[config.mk]
export PLATFORM = ihp-sg13g2
export DESIGN_NAME = des_block_feeder
export DESIGN_NICKNAME = d
export VERILOG_FILES = /design/src/rtl/des_pkg.sv /design/src/rtl/des_byte_packer.sv /design/src/rtl/des_block_feeder.sv
export SDC_FILE = /design/constraint.sdc
export NUM_CORES = 1
export LEC_CHECK = 0
export BUFFER_PORTS_ARGS = -buffer_cell sg13g2_buf_2
export CORE_ASPECT_RATIO = 1.2
export CORE_MARGIN = 22
export CORE_UTILIZATION = 29
export CTS_CLUSTER_SIZE = 7
export DETAILED_ROUTE_END_ITERATION = 8
export GPL_ROUTABILITY_DRIVEN = 0
export PLACE_DENSITY_LB_ADDON = 0.2
export SLEW_MARGIN = 20
export SYNTH_ARGS = -nofsm -noshare
export SYNTH_HDL_FRONTEND = slang
export SYNTH_SLANG_ARGS = --single-unit
[constraint.sdc]
create_clock -name clk -period 1.71 [get_ports clk]
set_input_delay 0.4275 -clock clk [delete_from_list [all_inputs] [get_ports clk]]
set_output_delay 0.4275 -clock clk [all_outputs]
set_load 0.05 [all_outputs]
[src/rtl/des_pkg.sv]
// Shared FSM state encoding and block width for the DES block feeder.
package des_pkg;
   localparam int unsigned BLK_W = 64;

   typedef enum logic [1:0] {
      ST_FILL    = 2'd0,
      ST_RUN     = 2'd1,
      ST_RELEASE = 2'd2,
      ST_OUT     = 2'd3
   } state_t;
endpackage

[src/rtl/des_byte_packer.sv]
// Packs 8 accepted bytes MSB-first into a 64-bit block; full_o pulses on the 8th byte.
// blk_o is the register's next value, so on the full_o cycle it already holds the complete block.
module des_byte_packer
   import des_pkg::*;
(
   input  logic             clk,
   input  logic             rst_n,
   input  logic             vld_i,
   input  logic             rdy_i,
   input  logic [7:0]       byte_i,
   output logic [BLK_W-1:0] blk_o,
   output logic             full_o
);

   logic [BLK_W-1:0] sr_q, sr_d;
   logic [2:0]       cnt_q, cnt_d;
   logic             acc;

   always_comb begin
      acc   = vld_i & rdy_i;
      sr_d  = sr_q;
      cnt_d = cnt_q;
      if (acc) begin
         sr_d  = {sr_q[BLK_W-9:0], byte_i};
         cnt_d = cnt_q + 3'd1;
      end
   end

   assign blk_o  = sr_d;
   assign full_o = acc & (cnt_q == 3'd7);

   always_ff @(posedge clk or negedge rst_n) begin
      if (!rst_n) begin
         sr_q  <= '0;
         cnt_q <= '0;
      end else begin
         sr_q  <= sr_d;
         cnt_q <= cnt_d;
      end
   end

endmodule

[src/rtl/des_block_feeder.sv]
// Byte-stream to DES-core block feeder: FILL -> RUN -> RELEASE -> OUT, with RUN timeout; 8th byte to out_valid >= core latency + 2.
// Stalls input while a block is in flight or held on out_ready; DES_CBC_EN selects CBC chaining (ECB otherwise).
module des_block_feeder
   import des_pkg::*;
#(
   parameter int unsigned TIMEOUT_CYC = 64
) (
   input  logic             clk,
   input  logic             rst_n,
   input  logic             in_valid,
   output logic             in_ready,
   input  logic [7:0]       in_byte,
   input  logic             iv_load,
   input  logic [BLK_W-1:0] iv,
   output logic             core_start,
   output logic [BLK_W-1:0] core_desIn,
   input  logic             core_ready,
   input  logic [BLK_W-1:0] core_desOut,
   output logic             out_valid,
   input  logic             out_ready,
   output logic [BLK_W-1:0] out_data,
   output logic             err_timeout
);

   localparam int unsigned TW = $clog2(TIMEOUT_CYC + 1);

   state_t           state_q, state_d;
   logic             live_q;
   logic [BLK_W-1:0] din_q, din_d;
   logic [BLK_W-1:0] dout_q, dout_d;
   logic [TW-1:0]    tmo_q, tmo_d;
   logic             err_q, err_d;
   logic             full;
   logic             capture;
   logic [BLK_W-1:0] blk;
   logic [BLK_W-1:0] chain_sel;

   assign in_ready    = (state_q == ST_FILL) & live_q;
   assign capture     = (state_q == ST_RUN) & core_ready;
   assign core_desIn  = din_q;
   assign out_data    = dout_q;
   assign err_timeout = err_q;

   des_byte_packer u_packer (
      .clk    (clk),
      .rst_n  (rst_n),
      .vld_i  (in_valid),
      .rdy_i  (in_ready),
      .byte_i (in_byte),
      .blk_o  (blk),
      .full_o (full)
   );

`ifdef DES_CBC_EN
   logic [BLK_W-1:0] chain_q, chain_d;

   // A fresh iv beats both the stored chain and a same-cycle capture.
   assign chain_sel = iv_load ? iv : chain_q;

   always_comb begin
      chain_d = chain_q;
      if (capture) chain_d = core_desOut;
      if (iv_load) chain_d = iv;
   end

   always_ff @(posedge clk or negedge rst_n) begin
      if (!rst_n) chain_q <= '0;
      else        chain_q <= chain_d;
   end
`else
   logic unused_iv;
   assign unused_iv = &{1'b0, iv_load, iv};
   assign chain_sel = '0;
`endif

   always_comb begin
      state_d    = state_q;
      din_d      = din_q;
      dout_d     = dout_q;
      tmo_d      = '0;
      err_d      = err_q;
      core_start = 1'b0;
      out_valid  = 1'b0;
      case (state_q)
         ST_FILL: begin
            if (full) begin
               din_d   = blk ^ chain_sel;
               state_d = ST_RUN;
            end
         end
         ST_RUN: begin
            core_start = 1'b1;
            if (core_ready) begin
               dout_d  = core_desOut;
               state_d = ST_RELEASE;
            end else if (tmo_q == TW'(TIMEOUT_CYC - 1)) begin
               err_d   = 1'b1;
               state_d = ST_FILL;
            end else begin
               tmo_d = tmo_q + TW'(1);
            end
         end
         // Wait for the core to drop ready so start is never raised into a stale result.
         ST_RELEASE: begin
            if (!core_ready) state_d = ST_OUT;
         end
         ST_OUT: begin
            out_valid = 1'b1;
            if (out_ready) state_d = ST_FILL;
         end
         default: state_d = ST_FILL;
      endcase
   end

   always_ff @(posedge clk or negedge rst_n) begin
      if (!rst_n) begin
         state_q <= ST_FILL;
         live_q  <= 1'b0;
         din_q   <= '0;
         dout_q  <= '0;
         tmo_q   <= '0;
         err_q   <= 1'b0;
      end else begin
         state_q <= state_d;
         live_q  <= 1'b1;
         din_q   <= din_d;
         dout_q  <= dout_d;
         tmo_q   <= tmo_d;
         err_q   <= err_d;
      end
   end

endmodule

==> results.sh, run 1 <==
export IMPL_cp_cell_sequence="nor2_2 -> and2_1 -> buf_2"
export IMPL_cp_max_fo=7
export IMPL_design_core_area_um2=47900
export IMPL_yosys_warnings=1
export IMPL_clk_pin_slew_ns=0.03
export IMPL_synthToLayoutAreaGrowth_pct=24.0
export IMPL_power_density_nw_per_um2=1070
export IMPL_start_util_pct=29.5
export IMPL_final_nets=903
export IMPL_finalNonFillerCells=765
export IMPL_status="complete, but fails checks"
export IMPL_die_area_um2=70300
export IMPL_wire_per_inst_um=37.4
export IMPL_worstPathRequired_ns=1.28
export IMPL_syn_avg_cell_area_um2=31.1
export IMPL_slew_headroom_pct=89.9
export IMPL_cts_tree="built"
export IMPL_end_kind="primary output"
export IMPL_design_portCount=274
export IMPL_wl_metal3_um=15400
export IMPL_drtIter0Drc=108
export IMPL_fill_cells=2899
export IMPL_root_buffer="buf_8"
export IMPL_fin_skew_ns=0.00723
export IMPL_dieWidth_um=246
export IMPL_grt_max_degree=17
export IMPL_p_leak_uw=2.03
export IMPL_slew_violations=0
export IMPL_via_per_inst=5.95
export IMPL_ctsResizeCount=0
export IMPL_floorplan_rows=63
export IMPL_whs_ns=0.220
export IMPL_setup_tns_ns=0
export IMPL_synthesis_nets=597
export IMPL_crit_slowest_cell="dfrbpq_1"
export IMPL_clk_latency_ns=0.38
export IMPL_fin_crit_sh_pct=84.3
export IMPL_wl_metal4_um=25
export IMPL_ctsLongestPathBuffers=3
export IMPL_grt_overflow_total=0
export IMPL_ys_types=26
export IMPL_n_antenna_cell=0
export IMPL_synth_cells=455
export IMPL_cts_setup_buffers=0
export IMPL_die_height_um=286
export IMPL_grt_setup_unrepaired="false"
export IMPL_clock_sinks=198
export IMPL_place_inst=710
export IMPL_drc=0
export IMPL_slowest_delay_ns=0.24
export IMPL_firstDrtPassIters=4
export IMPL_metal2Wirelength_um=13100
export IMPL_setup_violations=0
export IMPL_detail_route_antenna_nets=0
export IMPL_nWellTaps=0
export IMPL_htree_levels=5
export IMPL_drt_wl_total_um=28600
export IMPL_cts_hold_buf=0
export IMPL_grt_pass1_wl_um=42100
export IMPL_finalHoldViolations=0
export IMPL_dr_total_vias=4549
export IMPL_maxCapViolations=0
export IMPL_violations="max-fanout violations"
export IMPL_numCtsBuffers=49
export IMPL_hpwl_um=22500
export IMPL_track_usage_pct=5.41
export IMPL_synthesis_area_um2=14200
export IMPL_ys_ff_latch=198
export IMPL_drv_fanout=1
export IMPL_grt_antenna_before_repair=0
export IMPL_reg2reg_slack_ns=0.41
export IMPL_grt_pass1_vias=5309
export IMPL_hold_class="input pin to register"
export IMPL_yosysSeqAreaShare_pct=68.5
export IMPL_cp_arrival_ns=1.01
export IMPL_io_buffers=208
export IMPL_drive_gt1_share_pct=35.8
export IMPL_tightest_slew_ns=0.253
export IMPL_max_clock_freq_mhz=694
export IMPL_period_needed_ns=1.44
export IMPL_crit_type="register to primary output"
export IMPL_vdd_drop_max_mv=9.53
export IMPL_startpoint_type="register"
-- critical path: cells and delay by family, from the launching register on --
kind	cells	cell delay, ns
buf+inv	1	0.15
flops	1	0.24
simple gates	2	0.26
-- flip-flops by register name (all words and copies together), names as in the netlist --
register and cells:
tmo_q 7, core_desIn 64, live_q 1, u_packer.sr_q 56, err_timeout 1, state_q 2
out_data 64, u_packer.cnt_q 3
-- cells in the final DEF (no fill, tap or decap), types with 6 or more instances in the layout --
cell      count
dfrbpq_1    198
buf_8        36
buf_16       16
nor2_1        6
mux2_1      184
buf_2       219
inv_1         9
buf_1        57
-- cell usage after synthesis --
cell | n | area, um2
a21oi_1 | 4 | 36.3
a22oi_1 | 1 | 10.8
and2_1 | 4 | 36.3
and3_1 | 2 | 25.4
and4_1 | 2 | 29.0
buf_1 | 1 | 7.26
buf_16 | 7 | 318
buf_2 | 1 | 9.07
buf_4 | 9 | 131
buf_8 | 7 | 165
dfrbpq_1 | 198 | 9700
inv_1 | 3 | 16.3
mux2_1 | 184 | 3340
nand2_1 | 3 | 21.8
nand2b_1 | 1 | 9.07
nand3_1 | 2 | 18.1
nand3b_1 | 2 | 25.4
nand4_1 | 4 | 43.5
nor2_1 | 6 | 43.5
nor2_2 | 1 | 10.9
nor2b_2 | 1 | 12.7
o21ai_1 | 3 | 27.2
or2_1 | 1 | 9.07
tiehi | 1 | 7.26
xnor2_1 | 4 | 58.1
xor2_1 | 3 | 43.5
-- report_power, final --
group	internal [uW]	switching, uW
logic	1840	3020
clock network	2790	1410
registers	8880	775
-- metal layers --
layer	track usage, %	up-vias	part of all wire (%)
Metal1	-	2394	-
Metal2	11.4	2146	46
Metal3	10.3	9	54
Metal4	0	0	0.087
Metal5	0	-	0
-- area by class of cell --
class / instances / area [um2] / area share (%)
tie: 1 / 7.26 / 0.0414
timing repair buffer: 280 / 2490 / 14.2
multi-input combinational: 228 / 3800 / 21.7
sequential: 198 / 9700 / 55.3
clock inverter: 6 / 32.7 / 0.186
clock buffer: 49 / 1500 / 8.57
inverter: 3 / 16.3 / 0.0931
-- logic make-up (layout without fill, tap and decap cells) --
family | after synthesis | after routing | synth area share, %
flip-flops | 198 | 198 | 68.5
AND/OR/NAND/NOR | 29 | 29 | 2.01
buffers and inverters | 28 | 338 | 4.56
XOR/XNOR | 7 | 7 | 0.718
AO/OA/AOI/OAI | 8 | 8 | 0.525
multiplexers | 184 | 184 | 23.6
other | 1 | 1 | 0.0513
-- metrics by stage --
step / power (uW) / worst slack (ns) / instance area (um2) / utilization, %
after floorplan: 13000 / 0.624 / 14200 / -
after global placement: 14600 / 0.272 / 16000 / 33.4
final: 18700 / 0.268 / 17500 / 36.6
after global routing: 19500 / 0.165 / 17500 / 36.6
after detailed placement: 14600 / 0.275 / 16000 / 33.4
after CTS: 18900 / 0.228 / 17500 / 36.6
-- path summary, 6_finish.rpt --
| check | start | to | depth (start not counted) |
|---|---|---|---|
| max | state_q[1] | in_ready | 3 |
| min | out_ready | state_q[1] | 2 |
| min reg2reg | err_timeout | err_timeout | 2 |
| min in group asynchronous | rst_n | core_desIn[23] | 1 |
| max reg2reg | state_q[1] | core_desIn[1] | 5 |
| max in group asynchronous | rst_n | out_data[39] | 4 |
No activity file was read; power rests on OpenSTA's default activity.
==> run 2, diff against run 1 <==
--- a/config.mk
+++ b/config.mk
@@ -5,6 +5,7 @@
 export SDC_FILE = /design/constraint.sdc
 export NUM_CORES = 1
 export LEC_CHECK = 0
+export ABC_AREA = 1
 export BUFFER_PORTS_ARGS = -buffer_cell sg13g2_buf_2
 export CORE_ASPECT_RATIO = 1.2
 export CORE_MARGIN = 22
==> constraint.sdc (replaced) <==
create_clock -name clk -period 1.3 [get_ports clk]
set_input_delay 0.325 -clock clk [delete_from_list [all_inputs] [get_ports clk]]
set_output_delay 0.325 -clock clk [all_outputs]
set_load 0.05 [all_outputs]
==> run 2 against run 1 <==
The flow now finishes without violations. Largest cell class unchanged. Routed wire length is 3.1% lower. Highest routed layer unchanged. Sequential cell count up 8. Via count grew 1.4%.
==> results.sh, run 2 <==
export IMPL_clock_sinks=206
export IMPL_fin_crit_sh_pct=92.0
export IMPL_grt_setup_unrepaired="false"
export IMPL_grt_pass1_vias=5335
export IMPL_reg2reg_depth=8
export IMPL_n_antenna_cell=0
export IMPL_wire_per_inst_um=35.1
export IMPL_reg2reg_to="core_desIn[7]"
export IMPL_cp_arrival_ns=1.36
export IMPL_worstHoldStart="core_desOut[56]"
export IMPL_grt_antenna_before_repair=0
export IMPL_ys_types=24
export IMPL_dr_total_vias=4613
export IMPL_yosysTopAreaCell="dfrbpq_1"
export IMPL_synthesis_area_um2=14400
export IMPL_design_core_area_um2=49200
export IMPL_synth_cells=482
export IMPL_setup_violations=0
export IMPL_holdPathEnd="out_data[56]"
export IMPL_crit_slowest_cell="dfrbpq_2"
export IMPL_synth_main_ff_cell="dfrbpq_1"
export IMPL_grt_max_degree=9
export IMPL_clk_pin_slew_ns=0.02
export IMPL_wl_metal3_um=12400
export IMPL_p_sw_share_pct=27.5
export IMPL_fill_cells=2970
export IMPL_tightest_slew_ns=0.233
export IMPL_slowest_delay_ns=0.20
export IMPL_startpoint_type="register"
export IMPL_cp_max_fo=8
export IMPL_wl_metal4_um=42
export IMPL_syn_avg_cell_area_um2=30.0
export IMPL_floorplan_rows=64
export IMPL_worstPathRequired_ns=1.46
export IMPL_setup_tns_ns=0
export IMPL_numCtsBuffers=39
export IMPL_final_cell_mix="buf_2, dfrbpq_1, mux2_1, buf_1, buf_16"
export IMPL_hold_class="input pin to register"
export IMPL_die_area_um2=71400
export IMPL_drc=0
export IMPL_reg2reg_slack_ns=0.10
export IMPL_synthesis_nets=624
export IMPL_yosysSeqAreaShare_pct=69.9
export IMPL_io_buffers=208
export IMPL_synth_most_common_cell="dfrbpq_1"
export IMPL_p_leak_uw=2.07
export IMPL_crit_type="register to register"
export IMPL_power_density_nw_per_um2=1440
export IMPL_drt_wl_total_um=27700
export IMPL_power_uw=26700
export IMPL_metal2Wirelength_um=15300
export IMPL_grt_overflow_total=0
export IMPL_p_int_uw=19300
export IMPL_seq_area_um2=10100
export IMPL_vdd_drop_max_mv=13.1
export IMPL_grt_pass1_wl_um=41000
export IMPL_final_common_cell="buf_2"
export IMPL_p_clk_share_pct=22.5
export IMPL_root_buffer="buf_8"
export IMPL_final_nets=932
export IMPL_pwr_share_seq_pct=50.1
export IMPL_synthToLayoutAreaGrowth_pct=28.6
export IMPL_drv_fanout=0
export IMPL_cts_tree="built"
export IMPL_track_usage_pct=5.09
export IMPL_start_util_pct=29.3
export IMPL_multi_input_area_um2=3890
export IMPL_detail_route_antenna_nets=0
export IMPL_nWellTaps=0
export IMPL_finalHoldViolations=0
export IMPL_switching_power_uw=7330
export IMPL_whs_ns=0.228
export IMPL_synthTopCellsByArea="dfrbpq_1, mux2_1, buf_8, buf_4, nor2_1"
export IMPL_status="finished clean"
export IMPL_fin_skew_ns=0.00796
export IMPL_maxCapViolations=0
export IMPL_die_height_um=288
export IMPL_ctsLongestPathBuffers=3
export IMPL_yosys_warnings=1
export IMPL_firstDrtPassIters=4
export IMPL_cts_hold_buf=0
export IMPL_drtIter0Drc=177
export IMPL_via_per_inst=5.83
export IMPL_netlist_top_cells_count="dfrbpq_1, mux2_1, inv_1, nor2_1, nand2_1"
export IMPL_r2r_start="state_q[0]"
export IMPL_clk_latency_ns=0.29
export IMPL_end_kind="register"
export IMPL_hpwl_um=21900
export IMPL_cp_cell_sequence="nor2_2 -> nand3_1 -> buf_4 -> nor2b_2 -> buf_8 -> buf_8 -> buf_4 -> mux2_1"
export IMPL_design_portCount=274
export IMPL_hold_depth=2
export IMPL_slew_violations=0
export IMPL_dieWidth_um=248
export IMPL_period_needed_ns=1.20
export IMPL_slew_headroom_pct=90.7
export IMPL_synth_top_cell_area_share_pct=69.9
export IMPL_max_clock_freq_mhz=836
export IMPL_ys_ff_latch=206
export IMPL_drive_gt1_share_pct=38.1
export IMPL_p_comb_share_pct=27.3
export IMPL_htree_levels=3
==> run 2: critical path: cells and delay by family, from the launching register on <==
kind / cells / cell delay (ns)
buf+inv: 4 / 0.42
simple gates: 3 / 0.29
flops: 1 / 0.20
mux: 1 / 0.16
==> run 2: how the worst max path moves through the flow <==
| stage | startpoint | end | slack [ns] | cells after the start |
|---|---|---|---|---|
| 6_report | state_q[0] | core_desIn[7] | 0.10 | 8 |
| 5_1_grt | state_q[0] | state_q[0] | 0.004 | 9 |
| 4_1_cts | state_q[0] | state_q[0] | 0.001 | 10 |
| 3_5_place_dp | in_valid | state_q[0] | -0.08 | 10 |
| 3_3_place_gp | in_valid | core_desIn[46] | -0.05 | 7 |
| 2_1_floorplan | state_q[0] | out_data[13] | 0.04 | 6 |
==> run 2: area by class of cell <==
| class | count | share of cell area [%] |
|---|---|---|
| clock inverters | 1 | 0.0586 |
| flip-flops and latches | 206 | 54.4 |
| tie cells | 1 | 0.0391 |
| inverters | 13 | 0.381 |
| clock buffers | 41 | 8.96 |
| multi-input cells | 240 | 20.9 |
| repair buffers | 289 | 15.2 |
==> run 2: cells by family after synthesis <==
kind of cell / count (synthesis) / synth area share [%]
DFF: 206 / 69.9
and+or+nand+nor: 43 / 2.51
AOI/OAI and AO/OA: 5 / 0.326
xor gates and xnor gates: 2 / 0.201
other: 1 / 0.0503
buffers and inverters: 35 / 3.14
muxes: 190 / 23.9
==> run 2: metrics by stage <==
step / cells / util, % / instance area [um2] / setup slack [ns]
2_1_floorplan: 482 / - / 14400 / 0.0389
3_3_place_gp: 748 / 34.2 / 16900 / -0.0485
3_5_place_dp: 748 / 34.2 / 16900 / -0.0767
4_1_cts: 790 / 37.6 / 18500 / 0.00139
5_1_grt: 791 / 37.7 / 18600 / 0.00447
6_report: 791 / 37.7 / 18600 / 0.104
==> run 2: what timing repair did <==
item                       4_1_cts  5_1_grt
gates resized for setup          0        4
setup buffers                    0        1
setup endpoints to repair        0       27
==> run 2: power groups by stage <==
| stage | combinational (uW) | clock, uW | sequential, uW |
|---|---|---|---|
| after detailed placement | 7420 | 0 | 13500 |
| after floorplan | 2400 | 0 | 16000 |
| final | 7290 | 6010 | 13400 |
| after global placement | 7350 | 0 | 13400 |
| after global routing | 7720 | 6370 | 13600 |
| after CTS | 7410 | 6140 | 13500 |
==> run 2: metal layers <==
| metal | up-vias | part of all wire (%) | GRT usage (%) |
|---|---|---|---|
| Metal2 | 2116 | 55 | 12.7 |
| Metal3 | 10 | 45 | 8.09 |
| Metal4 | 0 | 0.15 | 0 |
| Metal1 | 2487 | - | - |
| Metal5 | - | 0 | 0 |
==> run 3, diff against run 2 <==
--- a/config.mk
+++ b/config.mk
@@ -14,7 +14,9 @@
 export DETAILED_ROUTE_END_ITERATION = 8
 export GPL_ROUTABILITY_DRIVEN = 0
 export PLACE_DENSITY_LB_ADDON = 0.2
+export REMOVE_ABC_BUFFERS = 1
 export SLEW_MARGIN = 20
 export SYNTH_ARGS = -nofsm -noshare
 export SYNTH_HDL_FRONTEND = slang
 export SYNTH_SLANG_ARGS = --single-unit
+export TNS_END_PERCENT = 1
==> run 3 against run 2 <==
Sequential share of layout area fell by 0.37 points. Routed wire length rose by 4.7%. Worst setup slack improved by 0.015 ns. Largest cell class unchanged.
==> results.sh, run 3 (synthesis results as in run 2) <==
export IMPL_status="finished clean"
export IMPL_slew_violations=0
export IMPL_worstPathRequired_ns=0.98
export IMPL_p_int_uw=19400
export IMPL_wl_metal4_um=67
export IMPL_power_density_nw_per_um2=1430
export IMPL_startpoint_type="register"
export IMPL_whs_ns=0.231
export IMPL_final_common_cell="buf_2"
export IMPL_fin_skew_ns=0.00995
export IMPL_wire_per_inst_um=36.7
export IMPL_crit_slowest_cell="dfrbpq_1"
export IMPL_cp_cell_sequence="inv_1 -> nor2_1 -> buf_2"
export IMPL_nWellTaps=0
export IMPL_dieWidth_um=248
export IMPL_grt_max_degree=9
export IMPL_drtIter0Drc=165
export IMPL_grt_overflow_total=0
export IMPL_crit_buf_inv=2
export IMPL_start_util_pct=29.3
export IMPL_grt_setup_unrepaired="false"
export IMPL_p_clk_share_pct=22.6
export IMPL_slowest_delay_ns=0.22
export IMPL_numCtsBuffers=39
export IMPL_maxCapViolations=0
export IMPL_cp_max_fo=5
export IMPL_setup_tns_ns=0
export IMPL_ctsLongestPathBuffers=3
export IMPL_reg2reg_slack_ns=0.12
export IMPL_tightest_slew_ns=0.228
export IMPL_clk_latency_ns=0.29
export IMPL_n_antenna_cell=0
export IMPL_wl_metal3_um=11700
export IMPL_period_needed_ns=1.18
export IMPL_end_kind="primary output"
export IMPL_cts_hold_buf=0
export IMPL_setup_violations=0
export IMPL_track_usage_pct=5.36
export IMPL_use_metal3_pct=7.85
export IMPL_drive_gt1_share_pct=38.8
export IMPL_finalHoldViolations=0
export IMPL_grt_pass1_vias=5428
export IMPL_p_leak_uw=2.06
export IMPL_die_height_um=288
export IMPL_detail_route_antenna_nets=0
export IMPL_firstDrtPassIters=4
export IMPL_hold_class="input pin to register"
export IMPL_vdd_drop_max_mv=25.6
export IMPL_cts_tree="built"
export IMPL_grt_pass1_wl_um=43100
export IMPL_drc=0
export IMPL_power_uw=26800
export IMPL_p_sw_share_pct=27.6
export IMPL_critPathTopFamily="buffers and inverters"
export IMPL_fill_cells=2971
export IMPL_cp_arrival_ns=0.86
export IMPL_design_portCount=274
export IMPL_root_buffer="buf_8"
export IMPL_metal2Wirelength_um=17200
export IMPL_fin_crit_sh_pct=90.8
export IMPL_dr_total_vias=4624
export IMPL_io_buffers=208
export IMPL_max_clock_freq_mhz=847
export IMPL_final_util_pct=37.9
export IMPL_die_area_um2=71400
export IMPL_grt_util_metal2_pct=14.3
export IMPL_busiest_layer="Metal2"
export IMPL_clock_sinks=206
export IMPL_grt_antenna_before_repair=0
export IMPL_final_cell_mix="buf_2, dfrbpq_1, mux2_1, buf_16, buf_1"
export IMPL_drv_fanout=0
export IMPL_drt_wl_total_um=29000
export IMPL_clk_pin_slew_ns=0.02
export IMPL_synthToLayoutAreaGrowth_pct=29.4
export IMPL_final_nets=932
export IMPL_pwr_share_seq_pct=49.8
export IMPL_crit_type="register to primary output"
export IMPL_p_comb_share_pct=27.6
export IMPL_slew_headroom_pct=90.9
export IMPL_hpwl_um=22700
export IMPL_htree_levels=3
export IMPL_floorplan_rows=64
export IMPL_switching_power_uw=7400
export IMPL_design_core_area_um2=49200
export IMPL_grt_use_metal4_pct=0
export IMPL_via_per_inst=5.85
-- run 3: power by group through the flow --
stage | clock network, uW | registers [uW] | logic, uW
2_1_floorplan | 0 | 16000 | 2630
5_1_grt | 6390 | 13600 | 7840
3_3_place_gp | 0 | 13400 | 7470
4_1_cts | 6150 | 13400 | 7540
3_5_place_dp | 0 | 13400 | 7530
6_report | 6050 | 13300 | 7410
-- run 3: through the flow --
step                cell area, um2  setup WS [ns]  cells
floorplan                    14100          -3.68    460
global placement             17000        -0.0356    746
detailed placement           17000        -0.0314    747
CTS                          18700         0.0479    789
global route                 18700         0.0120    791
finish                       18700          0.119    791
-- run 3: area by class of cell --
cell class	count	area [um2]	share of cell area, %
clock inverters	1	10.9	0.0583
repair buffers	289	2950	15.8
clock buffers	41	1660	8.90
inverters	13	70.8	0.379
tie cells	1	7.26	0.0388
multi-input cells	240	3890	20.8
flip-flops and latches	206	10100	54.0
-- run 3: timing repair --
action | CTS | global route
setup endpoints to repair | 0 | 25
gates resized for setup | 0 | 1
setup buffers | 0 | 2
-- run 3: path summary, 6_finish.rpt --
check                                start              to  cells after the start
hold reg to reg                   tmo_q[0]        tmo_q[0]                      1
min in group asynchronous            rst_n    out_data[56]                      2
hold / removal             core_desOut[29]    out_data[29]                      2
max in group asynchronous            rst_n  core_desIn[50]                      4
setup reg to reg                state_q[0]  core_desIn[59]                      8
setup / recovery                state_q[0]      core_start                      3
-- run 3: routing by layer --
layer | up-vias | part of all wire [%]
Metal1 | 2480 | -
Metal2 | 2134 | 59
Metal3 | 10 | 40
Metal4 | 0 | 0.23
Metal5 | - | 0
-- run 3: worst register-to-register path: stages (launching register included) --
cell,delay (ns)
dfrbpq_1,0.21
nor2_2,0.08
nand3_1,0.11
buf_4,0.12
nor2b_2,0.05
buf_2,0.11
buf_8,0.11
buf_8,0.10
mux2_1,0.16
